**config.mk**
```make
export PLATFORM = asap7
export DESIGN_NAME = seg_scan_ctrl
export DESIGN_NICKNAME = d
export VERILOG_FILES = /design/src/rtl/seg_scan_ctrl.sv
export SDC_FILE = /design/constraint.sdc
export NUM_CORES = 1
export LEC_CHECK = 0
export BUFFER_PORTS_ARGS = -buffer_cell BUFx3_ASAP7_75t_R
export CORE_UTILIZATION = 40
export CORNER = TC
export DETAILED_ROUTE_END_ITERATION = 10
export RECOVER_POWER = 25
export SYNTH_ARGS = -nofsm -noshare
export SYNTH_HDL_FRONTEND = slang
export SYNTH_SLANG_ARGS = --single-unit
```
**constraint.sdc**
```tcl
# times in ps, capacitances in fF
create_clock -name clk -period 1210 [get_ports clk]
set_clock_uncertainty 20 [all_clocks]
set_input_delay 242 -clock clk [delete_from_list [all_inputs] [get_ports clk]]
set_output_delay 242 -clock clk [all_outputs]
set_load 10 [all_outputs]
```
**src/rtl/seg_scan_ctrl.sv**
```systemverilog
// Four-digit common-anode 7-segment scan controller with a double-buffered
// display word, blanking guard between digit slots and leading-zero suppression.
module seg_scan_ctrl #(
  parameter int SLOT_CYCLES  = 50000,
  parameter int GUARD_CYCLES = 1000
) (
  input  logic        clk,
  input  logic        rst,
  input  logic [15:0] data,
  input  logic [3:0]  dp,
  input  logic        load,
  input  logic        lz_en,
  output logic [3:0]  digit,
  output logic [7:0]  seg,
  output logic        frame_tick,
  output logic        upd_done
);

  localparam int CW = (SLOT_CYCLES > 1) ? $clog2(SLOT_CYCLES) : 1;
  localparam logic [CW-1:0] LAST_CNT  = CW'(SLOT_CYCLES - 1);
  localparam logic [CW-1:0] GUARD_END = CW'(GUARD_CYCLES);

  typedef enum logic {GUARD = 1'b0, SHOW = 1'b1} state_t;

  logic [CW-1:0] cnt_r, cnt_s;
  logic [1:0]    idx_r, idx_s;
  logic [15:0]   shadow_r, shadow_s, pend_r, pend_s;
  logic [3:0]    shadow_dp_r, shadow_dp_s, pend_dp_r, pend_dp_s;
  logic          flag_r, flag_s;
  logic          boundary_s;
  state_t        state_s;
  logic [3:0]    nib_s;
  logic [7:0]    dec_s;
  logic          blank_s;
  logic [3:0]    digit_s, digit_r;
  logic [7:0]    seg_s, seg_r;
  logic          tick_s, tick_r, upd_s, upd_r;

  function automatic logic [7:0] hex_decode(input logic [3:0] nib);
    logic [7:0] r;
    case (nib)
      4'h0:    r = 8'hC0;
      4'h1:    r = 8'hF9;
      4'h2:    r = 8'hA4;
      4'h3:    r = 8'hB0;
      4'h4:    r = 8'h99;
      4'h5:    r = 8'h92;
      4'h6:    r = 8'h82;
      4'h7:    r = 8'hF8;
      4'h8:    r = 8'h80;
      4'h9:    r = 8'h90;
      4'hA:    r = 8'h88;
      4'hB:    r = 8'h83;
      4'hC:    r = 8'hC6;
      4'hD:    r = 8'hA1;
      4'hE:    r = 8'h86;
      4'hF:    r = 8'h8E;
      default: r = 8'hFF;
    endcase
    return r;
  endfunction

  // A digit is a leading zero when it and every more significant nibble are zero.
  function automatic logic lead_zero(input logic [15:0] word, input logic [1:0] idx);
    logic r;
    case (idx)
      2'd3:    r = (word[15:12] == 4'h0);
      2'd2:    r = (word[15:8] == 8'h00);
      2'd1:    r = (word[15:4] == 12'h000);
      default: r = 1'b0;
    endcase
    return r;
  endfunction

  // Next slot position, buffer hand-over and the look-ahead output values.
  always_comb begin
    cnt_s       = cnt_r;
    idx_s       = idx_r;
    shadow_s    = shadow_r;
    shadow_dp_s = shadow_dp_r;
    pend_s      = pend_r;
    pend_dp_s   = pend_dp_r;
    flag_s      = flag_r;
    digit_s     = 4'b0000;
    seg_s       = 8'hFF;
    nib_s       = 4'h0;
    dec_s       = 8'hFF;
    blank_s     = 1'b0;

    boundary_s = (cnt_r == LAST_CNT) && (idx_r == 2'd3);

    if (cnt_r == LAST_CNT) begin
      cnt_s = '0;
      idx_s = idx_r + 2'd1;
    end else begin
      cnt_s = cnt_r + CW'(1);
    end

    // A load landing on the boundary goes straight to the shadow register.
    if (boundary_s) begin
      if (load) begin
        shadow_s    = data;
        shadow_dp_s = dp;
        pend_s      = data;
        pend_dp_s   = dp;
      end else if (flag_r) begin
        shadow_s    = pend_r;
        shadow_dp_s = pend_dp_r;
      end else begin
        shadow_s    = shadow_r;
      end
      flag_s = 1'b0;
    end else if (load) begin
      pend_s    = data;
      pend_dp_s = dp;
      flag_s    = 1'b1;
    end else begin
      flag_s = flag_r;
    end

    state_s = (cnt_s < GUARD_END) ? GUARD : SHOW;

    nib_s   = shadow_s[{idx_s, 2'b00} +: 4];
    dec_s   = hex_decode(nib_s);
    blank_s = lz_en && lead_zero(shadow_s, idx_s);

    case (state_s)
      SHOW: begin
        digit_s = 4'b0001 << idx_s;
        seg_s   = {~shadow_dp_s[idx_s], (blank_s ? 7'h7F : dec_s[6:0])};
      end
      default: begin
        digit_s = 4'b0000;
        seg_s   = 8'hFF;
      end
    endcase

    tick_s = (cnt_s == LAST_CNT) && (idx_s == 2'd3);
    upd_s  = tick_s && flag_s;
  end

  // Scan position and display buffers.
  always_ff @(posedge clk or negedge rst) begin
    if (!rst) begin
      cnt_r       <= '0;
      idx_r       <= 2'd0;
      shadow_r    <= 16'h0000;
      shadow_dp_r <= 4'h0;
      pend_r      <= 16'h0000;
      pend_dp_r   <= 4'h0;
      flag_r      <= 1'b0;
    end else begin
      cnt_r       <= cnt_s;
      idx_r       <= idx_s;
      shadow_r    <= shadow_s;
      shadow_dp_r <= shadow_dp_s;
      pend_r      <= pend_s;
      pend_dp_r   <= pend_dp_s;
      flag_r      <= flag_s;
    end
  end

  // Output registers, aligned with the slot position they describe.
  always_ff @(posedge clk or negedge rst) begin
    if (!rst) begin
      digit_r <= 4'b0000;
      seg_r   <= 8'hFF;
      tick_r  <= 1'b0;
      upd_r   <= 1'b0;
    end else begin
      digit_r <= digit_s;
      seg_r   <= seg_s;
      tick_r  <= tick_s;
      upd_r   <= upd_s;
    end
  end

  assign digit      = digit_r;
  assign seg        = seg_r;
  assign frame_tick = tick_r;
  // A load arriving during the boundary cycle is taken at that cycle's end, so
  // its acknowledge has to follow the strobe within the same cycle.
  assign upd_done   = upd_r | (tick_r & load);

endmodule

```
; ---- Word-level counts from Yosys, hierarchy flattened
; Memories as Yosys holds them, arrays and structs flattened.
; Index checks and enable logic that the tools add are counted.
; Widths: inputs -> output; s select.
[word_totals]
mem_bits_ro = 112
n_memories = 1
elab_cells = 50
ff_bits = 73
output_inout_bits = 14
[classes]
n_bitwise = 3
n_reduce_logical = 7
add_sub_neg = 2
shift = 2
n_eq_ne = 6
magnitude_cmp = 2
mux = 16
[mem_list]
columns = memory, words, width, read_ports, rd_clocked_by_memory_dff, wr, line_no
row1 = (name not given), 16, 7, 1, 0, 0, 41  ; case (nib)
[op_table]
columns = op, count
row1 = $mux 16, 4
row2 = $eq 16x16->1 const B, 2
row3 = $add 16x1->16 const B, 1
row4 = $lt 16x10->1 const B, 1
row5 = $mux 4, 4
row6 = $shiftx 16x5->4, 1
row7 = $logic_not 12->1, 1
row8 = $logic_not 8->1, 1
row9 = $mux 8, 1
row10 = $mux 7, 1
row11 = $eq 2x2->1 const B, 3
row12 = $logic_and 1x1->1, 4
row13 = $logic_not 4->1, 1
row14 = $shl 1x2->4 const A, 1
row15 = $lt 2x3->1 const B, 1
row16 = $mux 1, 3
row17 = $pmux 1 s3, 1
row18 = $add 2x1->2 const B, 1
row19 = $bmux 1 s2, 1
row20 = $eq 2x1->1 const B, 1
row21 = $mux 2, 1
row22 = $and 1x1->1, 1
row23 = $not 1->1, 1
row24 = $or 1x1->1, 1

; ---- Logic depth before layout (Yosys ltp)
; Gate-level depths: netlist of the first run.
[logic_depth]
ltp_word = 8
depth_mapped = 12
ltp_nobuf = 10

; ---- Least setup slack after synthesis of the first run
; No wires, ideal clock.
[synth_timing]
kind = input to register
from = input port load
to = register seg_r[6], in the netlist seg[6]
setup_ps = 20.0
t_arrival_ps = 582.7
required_time_ps = 1170.0
stages = 12
path_slack_ps = 587.3
path_cell_list = BUFx2 -> INVx1 -> AO21x1 -> OR3x1 -> AO221x1 -> BUFx2 -> AO32x1 -> AO211x2 -> BUFx4f -> OR4x1 -> NAND2x1 -> AO21x1
[synth_between]
elab_chain_len = 7
word_cells_on_any_way = 11
[synth_lines]
columns = item, line_no
row1 = from (decl), 11  ; input logic load,
row2 = $mux 16 (*), 101  ; if (load) begin
row3 = $mux 16 (*), 100  ; if (boundary_s) begin
row4 = named net shadow_s[12], 27  ; logic [15:0] shadow_r, shadow_s, pend_r, pend_s;
row5 = "parallel branches: the longest is 3 deep, another holds $mem_v2 16x7", --
row6 = $mux 7 (*), 130  ; seg_s = {~shadow_dp_s[idx_s], (blank_s ? 7'h7F : dec_s[6:0])};
row7 = $mux 8 (*), 127  ; case (state_s)
row8 = named net seg_s[6], 36  ; logic [7:0] seg_s, seg_r;
row9 = to (signal assigned), 172  ; seg_r <= seg_s;
row10 = to (decl), 36
; Mark *: on every way through the listed nets, which the timed path passes.
; A chain may end at the register's enable or synchronous reset.

; ---- Worst setup path in the final report of the first run
[layout_timing]
from = input port load
to = output port upd_done
[layout_between]
elab_chain_len = 2
[layout_lines]
columns = item, line_no
row1 = $and 1x1->1, 183  ; assign upd_done = upd_r | (tick_r & load);
row2 = $or 1x1->1, 183
row3 = to (decl), 16  ; output logic upd_done
; No other way between the ends.

==> results of run 1 <==
[sequential cells by signal, indices dropped and copies added, names as in the netlist]
| register | cells |
|---|---|
| idx_r | 2 |
| shadow_dp_r | 4 |
| pend_r | 16 |
| cnt_r | 16 |
| upd_r | 1 |
| flag_r | 1 |
| frame_tick | 1 |
| shadow_r | 16 |
| seg | 8 |
| digit | 4 |
| pend_dp_r | 4 |
[final cells by class]
type | count | area, um^2
Clock buffer | 14 | 1.91
Clock inverter | 2 | 0.160
Fill cell | 719 | 75.1
Inverter | 47 | 2.07
Multi-Input combinational cell | 253 | 27.0
Sequential cell | 73 | 27.7
Tap cell | 88 | 2.57
Tie cell | 73 | 3.19
Timing Repair Buffer | 39 | 3.40
[power breakdown]
part | internal (W) | switching, W
Combinational | 0.00000350 | 0.00000708
Sequential | 0.0000528 | 0.000000834
Clock | 0.0000306 | 0.0000253
[through the flow]
stage / worst slack, ps / cell area [um^2] / cells / hold WS [ps] / util
finish: 498 / 68.0 / 589 / 33.6 / 0.475
floorplan: 587 / 61.7 / 468 / 32.2 / -
CTS: 499 / 68.0 / 589 / 34.0 / 0.475
global placement: 494 / 65.9 / 573 / 34.8 / 0.461
global route: 490 / 68.0 / 589 / 34.9 / 0.475
detailed placement: 487 / 65.9 / 573 / 34.8 / 0.461
[cell families after synthesis]
family / after synthesis
AO/OA/AOI/OAI: 92
adder cells (fa/ha/maj): 1
flip-flops: 73
AND/OR/NAND/NOR: 150
other: 1
buffers and inverters: 69
XOR/XNOR: 10
[critical path: cells and delay by family]
kind / cells / cell delay, ps
buf+inv: 3 / 163
compound gates: 1 / 27
[metal layers]
layer	wire [um]	share of wire	global-route usage	vias to the layer above
M1	-	-	-	1489
M2	405	0.37	0.153	2248
M3	574	0.52	0.150	174
M4	74	0.068	0.0170	38
M5	40	0.037	0.0321	0
M6	0	0	0	0
M7	0	0	0	-
[how the worst max path moves through the flow]
stage and end:
6_report upd_done, 5_1_grt upd_done, 4_1_cts upd_done, 3_5_place_dp seg[0]
3_3_place_gp seg[0], 2_1_floorplan seg[6]
[cells in the final DEF (no fill, tap or decap), types with 4 or more instances in the layout]
master       netlist  layout
BUFx10             0       4
AO32x1             6       6
OA211x2            5       5
BUFx4              0       9
AND2x2            28      28
INVx1             46      46
OR4x1             12      12
XNOR2x2            4       4
OAI21x1           18      18
AO21x1            20      20
OR5x1              6       6
TIEHIx1            1      73
OR2x2              9       9
NOR2x1            17      17
OAI22x1            9       9
OA21x2            13      13
NAND2x1           42      42
AND4x1             5       5
XOR2x2             5       5
AO221x1           11      11
DFFASRHQNx1       73      73
BUFx3              1      38
OR3x1             10      10
AND3x1            12      12
==> results.sh, run 1 <==
export IMPL_tns_ps=0
export IMPL_hold_class="flop to flop"
export IMPL_startpoint="load"
export IMPL_synth_top_area_frac=0.473
export IMPL_syn2layout_area_growth_pct=16.1
export IMPL_nNetsFinal=520
export IMPL_path_clk_slew_ps=25
export IMPL_vias=3949
export IMPL_die_h_um=14.1
export IMPL_outcome="completed"
export IMPL_synthAdderAreaFrac=0.00224
export IMPL_place_congestion=0.554
export IMPL_startpoint_type="primary input"
export IMPL_firstDrtPassIters=4
export IMPL_viasPerCell=6.70
export IMPL_post_cts_setup_buffer_count=0
export IMPL_clock_latency_ps=64
export IMPL_cts_made_buffers=9
export IMPL_pin_count=38
export IMPL_ys_types=38
export IMPL_cts_resized=0
export IMPL_period_needed_ps=712
export IMPL_crit_slowest_cell="INVx1"
export IMPL_synthTopCellsByCount="DFFASRHQNx1, INVx1, NAND2x1"
export IMPL_core_area_um2=143
export IMPL_detail_route_antenna_nets=0
export IMPL_grt_overflow=0
export IMPL_grt_pass1_wl_um=1790
export IMPL_critPathMaxFanout=42
export IMPL_synth_xor_area_share=0.0276
export IMPL_post_synth_top_count_cell="DFFASRHQNx1"
export IMPL_root_buffer="BUFx4"
export IMPL_finalSetupViolCount=0
export IMPL_yosys_warnings=1
export IMPL_cts_tree="built"
export IMPL_cts_sinks=73
export IMPL_hold_violations=0
export IMPL_grtUsageTotal=0.0722
export IMPL_syn_inst=396
export IMPL_fin_crit_sh=0.588
export IMPL_reg2reg_to="seg[1]"
export IMPL_synth_ff_type="DFFASRHQNx1"
export IMPL_crit_path_end_kind="output pin"
export IMPL_synth_compound_area_frac=0.193
export IMPL_drtIter0Drc=54
export IMPL_maxCapViolCount=0
export IMPL_power_w=0.000120
export IMPL_peakVddDrop_mv=0.467
export IMPL_r2r_cells=9
export IMPL_dpl_hpwl_um=811
export IMPL_async_flop_share=1.00
export IMPL_hold_depth=1
export IMPL_clock_path_buffers=2
export IMPL_ys_ff_latch=73
export IMPL_htreeDepth=3
export IMPL_synth_comb_area_leader="simple AND/OR/NAND/NOR gates"
export IMPL_hold_path_startpoint="shadow_dp_r[3]"
export IMPL_synthTopCellsByArea="DFFASRHQNx1, NAND2x1, AND2x2"
export IMPL_rsz0062_at_grt="no"
export IMPL_routed_wl_um=1100
export IMPL_p_leak_nw=52.1
export IMPL_maxSlewViolCount=0
export IMPL_cp_required_ps=948
export IMPL_port_buffer_count=37
export IMPL_synth_area_um2=58.5
export IMPL_grt_max_degree=43
export IMPL_min_to="shadow_dp_r[3]"
export IMPL_crit_path_frequent_cell="BUFx3"
export IMPL_clock_fmax_ghz=1.40
export IMPL_ys_seq_area_frac=0.473
export IMPL_max_slew_margin=0.433
export IMPL_synth_top_area_cell="DFFASRHQNx1"
export IMPL_avgRoutedWirePerCell_um=1.86
export IMPL_synthSimpleGateAreaFrac=0.239
export IMPL_dieArea_um2=199
export IMPL_r2r_start="cnt_r[4]"
export IMPL_crit_arrival_ps=450
export IMPL_hold_buffers=0
export IMPL_grt_pass1_vias=3679
export IMPL_avgSynthCellArea_um2=0.148
export IMPL_start_util=0.409
export IMPL_diodes=0
export IMPL_dieWidth_um=14.1
export IMPL_reg2reg_slack_ps=679
export IMPL_p_per_area_nw_per_um2=1770
export IMPL_worst_pin_slew_ps=181
export IMPL_slowest_delay_ps=72
export IMPL_drc=0
export IMPL_rows=44
export IMPL_worstPathCellList="BUFx3 -> INVx1 -> OAI21x1 -> BUFx3"
export IMPL_crit_type="primary input to output pin"
export IMPL_layout_drive_gt1_share=0.255
(Power assumes the default switching activity.)
==> run 2, diff against run 1 <==
Clock period 1210 ps to 609 ps, I/O delays scaled along.
==> results.sh, run 2 (synthesis results as in run 1) <==
export IMPL_cts_made_buffers=9
export IMPL_top_regs="cnt_r: 16 flops, pend_r: 16 flops, shadow_r: 16 flops"
export IMPL_crit_path_end_kind="flop"
export IMPL_pin_count=38
export IMPL_root_buffer="BUFx4"
export IMPL_cts_sinks=73
export IMPL_place_congestion=0.546
export IMPL_dieWidth_um=14.1
export IMPL_outcome="completed"
export IMPL_peakVddDrop_mv=1.40
export IMPL_drtIter0Drc=89
export IMPL_core_area_um2=143
export IMPL_grt_pass1_vias=3724
export IMPL_maxSlewViolCount=0
export IMPL_max_slew_margin=0.444
export IMPL_worst_pin_slew_ps=178
export IMPL_placed_area_um2=66.2
export IMPL_dpl_hpwl_um=842
export IMPL_fin_crit_sh=0.861
export IMPL_p_leak_nw=52.1
export IMPL_grtUsageTotal=0.0734
export IMPL_critPathMaxFanout=10
export IMPL_finalSetupViolCount=0
export IMPL_detail_route_antenna_nets=0
export IMPL_cts_resized=0
export IMPL_clock_fmax_ghz=1.91
export IMPL_routed_wl_um=1120
export IMPL_p_per_area_nw_per_um2=3370
export IMPL_grt_pass1_wl_um=1820
export IMPL_post_cts_setup_buffer_count=0
export IMPL_crit_type="flop to flop"
export IMPL_crit_path_frequent_cell="NAND2x1"
export IMPL_rows=44
export IMPL_firstDrtPassIters=4
export IMPL_hold_buffers=0
export IMPL_drc=0
export IMPL_port_buffer_count=37
export IMPL_htreeDepth=3
export IMPL_slowest_delay_ps=89
export IMPL_viasPerCell=6.65
export IMPL_layout_drive_gt1_share=0.260
export IMPL_diodes=0
export IMPL_grt_max_degree=41
export IMPL_worstPathCellList="NAND2x1 -> NOR3x1 -> NAND2x1 -> XNOR2x2 -> INVx2 -> AND2x2 -> AOI221x1 -> XNOR2x1 -> OA211x2 -> OR3x1"
export IMPL_clock_latency_ps=63
export IMPL_maxCapViolCount=0
export IMPL_crit_arrival_ps=562
export IMPL_vias=3935
export IMPL_layout_common_cells="DFFASRHQNx1, TIEHIx1, INVx1"
export IMPL_hold_violations=0
export IMPL_dieArea_um2=199
export IMPL_syn2layout_area_growth_pct=16.2
export IMPL_tns_ps=0
export IMPL_final_util=0.476
export IMPL_die_h_um=14.1
export IMPL_cp_required_ps=646
export IMPL_avgRoutedWirePerCell_um=1.90
export IMPL_crit_slowest_cell="DFFASRHQNx1"
export IMPL_path_clk_slew_ps=22
export IMPL_start_util=0.409
export IMPL_stdcell_area_um2=68.0
export IMPL_grt_overflow=0
export IMPL_nNetsFinal=523
export IMPL_cts_tree="built"
export IMPL_timing_hold_ws_ps=34.0
export IMPL_hold_class="flop to flop"
export IMPL_rsz0062_at_grt="no"
export IMPL_clock_path_buffers=2
export IMPL_period_needed_ps=524
export IMPL_startpoint_type="flop"
## run 2: cell types whose count changed in the layout (fill, tap and decap cells not counted), sizes merged
cell  previous run  this run
BUF             53        57
INV             49        48
## run 2: path summary, 6_finish.rpt
| path | from | to | slack, ps | cells past startpoint |
|---|---|---|---|---|
| max | cnt_r[5] | seg[0] | 85 | 10 |
| min | shadow_r[2] | shadow_r[2] | 34 | 1 |
| max reg2reg | cnt_r[5] | seg[0] | 85 | 10 |
| min reg2reg | shadow_r[2] | shadow_r[2] | 34 | 1 |
| max in group asynchronous | rst | digit[2] | 381 | 2 |
| min in group asynchronous | rst | pend_r[6] | 66 | 1 |
## run 2: stage by stage
stage	setup slack (ps)	total power, W	std cells
floorplan	107	0.000123	468
global placement	93.4	0.000131	576
detailed placement	89.4	0.000131	576
CTS	84.9	0.000232	592
global route	67.6	0.000238	592
finish	84.5	0.000229	592
## run 2: worst max-delay path: cells and delay by family (launching register included)
family | cells | cell delay, ps
AO/OA/AOI/OAI | 2 | 92
XOR/XNOR | 2 | 98
buffers and inverters | 1 | 27
flip-flops | 1 | 89
AND/OR/NAND/NOR | 5 | 188
## run 2: cell type report
type	count	area, um^2
Clock buffer	15	1.79
Clock inverter	1	0.0729
Fill cell	772	75.0
Inverter	47	2.07
Multi-Input combinational cell	253	27.0
Sequential cell	73	27.7
Tap cell	88	2.57
Tie cell	73	3.19
Timing Repair Buffer	42	3.65
## run 2: power breakdown
part           internal, W  switching, W
Clock            0.0000535     0.0000475
Sequential        0.000105    0.00000173
Combinational   0.00000713     0.0000142
Total             0.000166     0.0000634
## run 2: metal layers
| metal | wire, um | track usage | part of all wire |
|---|---|---|---|
| M7 | 0 | 0 | 0 |
| M4 | 89 | 0.0184 | 0.079 |
| M3 | 585 | 0.156 | 0.52 |
| M2 | 412 | 0.156 | 0.37 |
| M5 | 36 | 0.0260 | 0.032 |
| M6 | 0 | 0 | 0 |
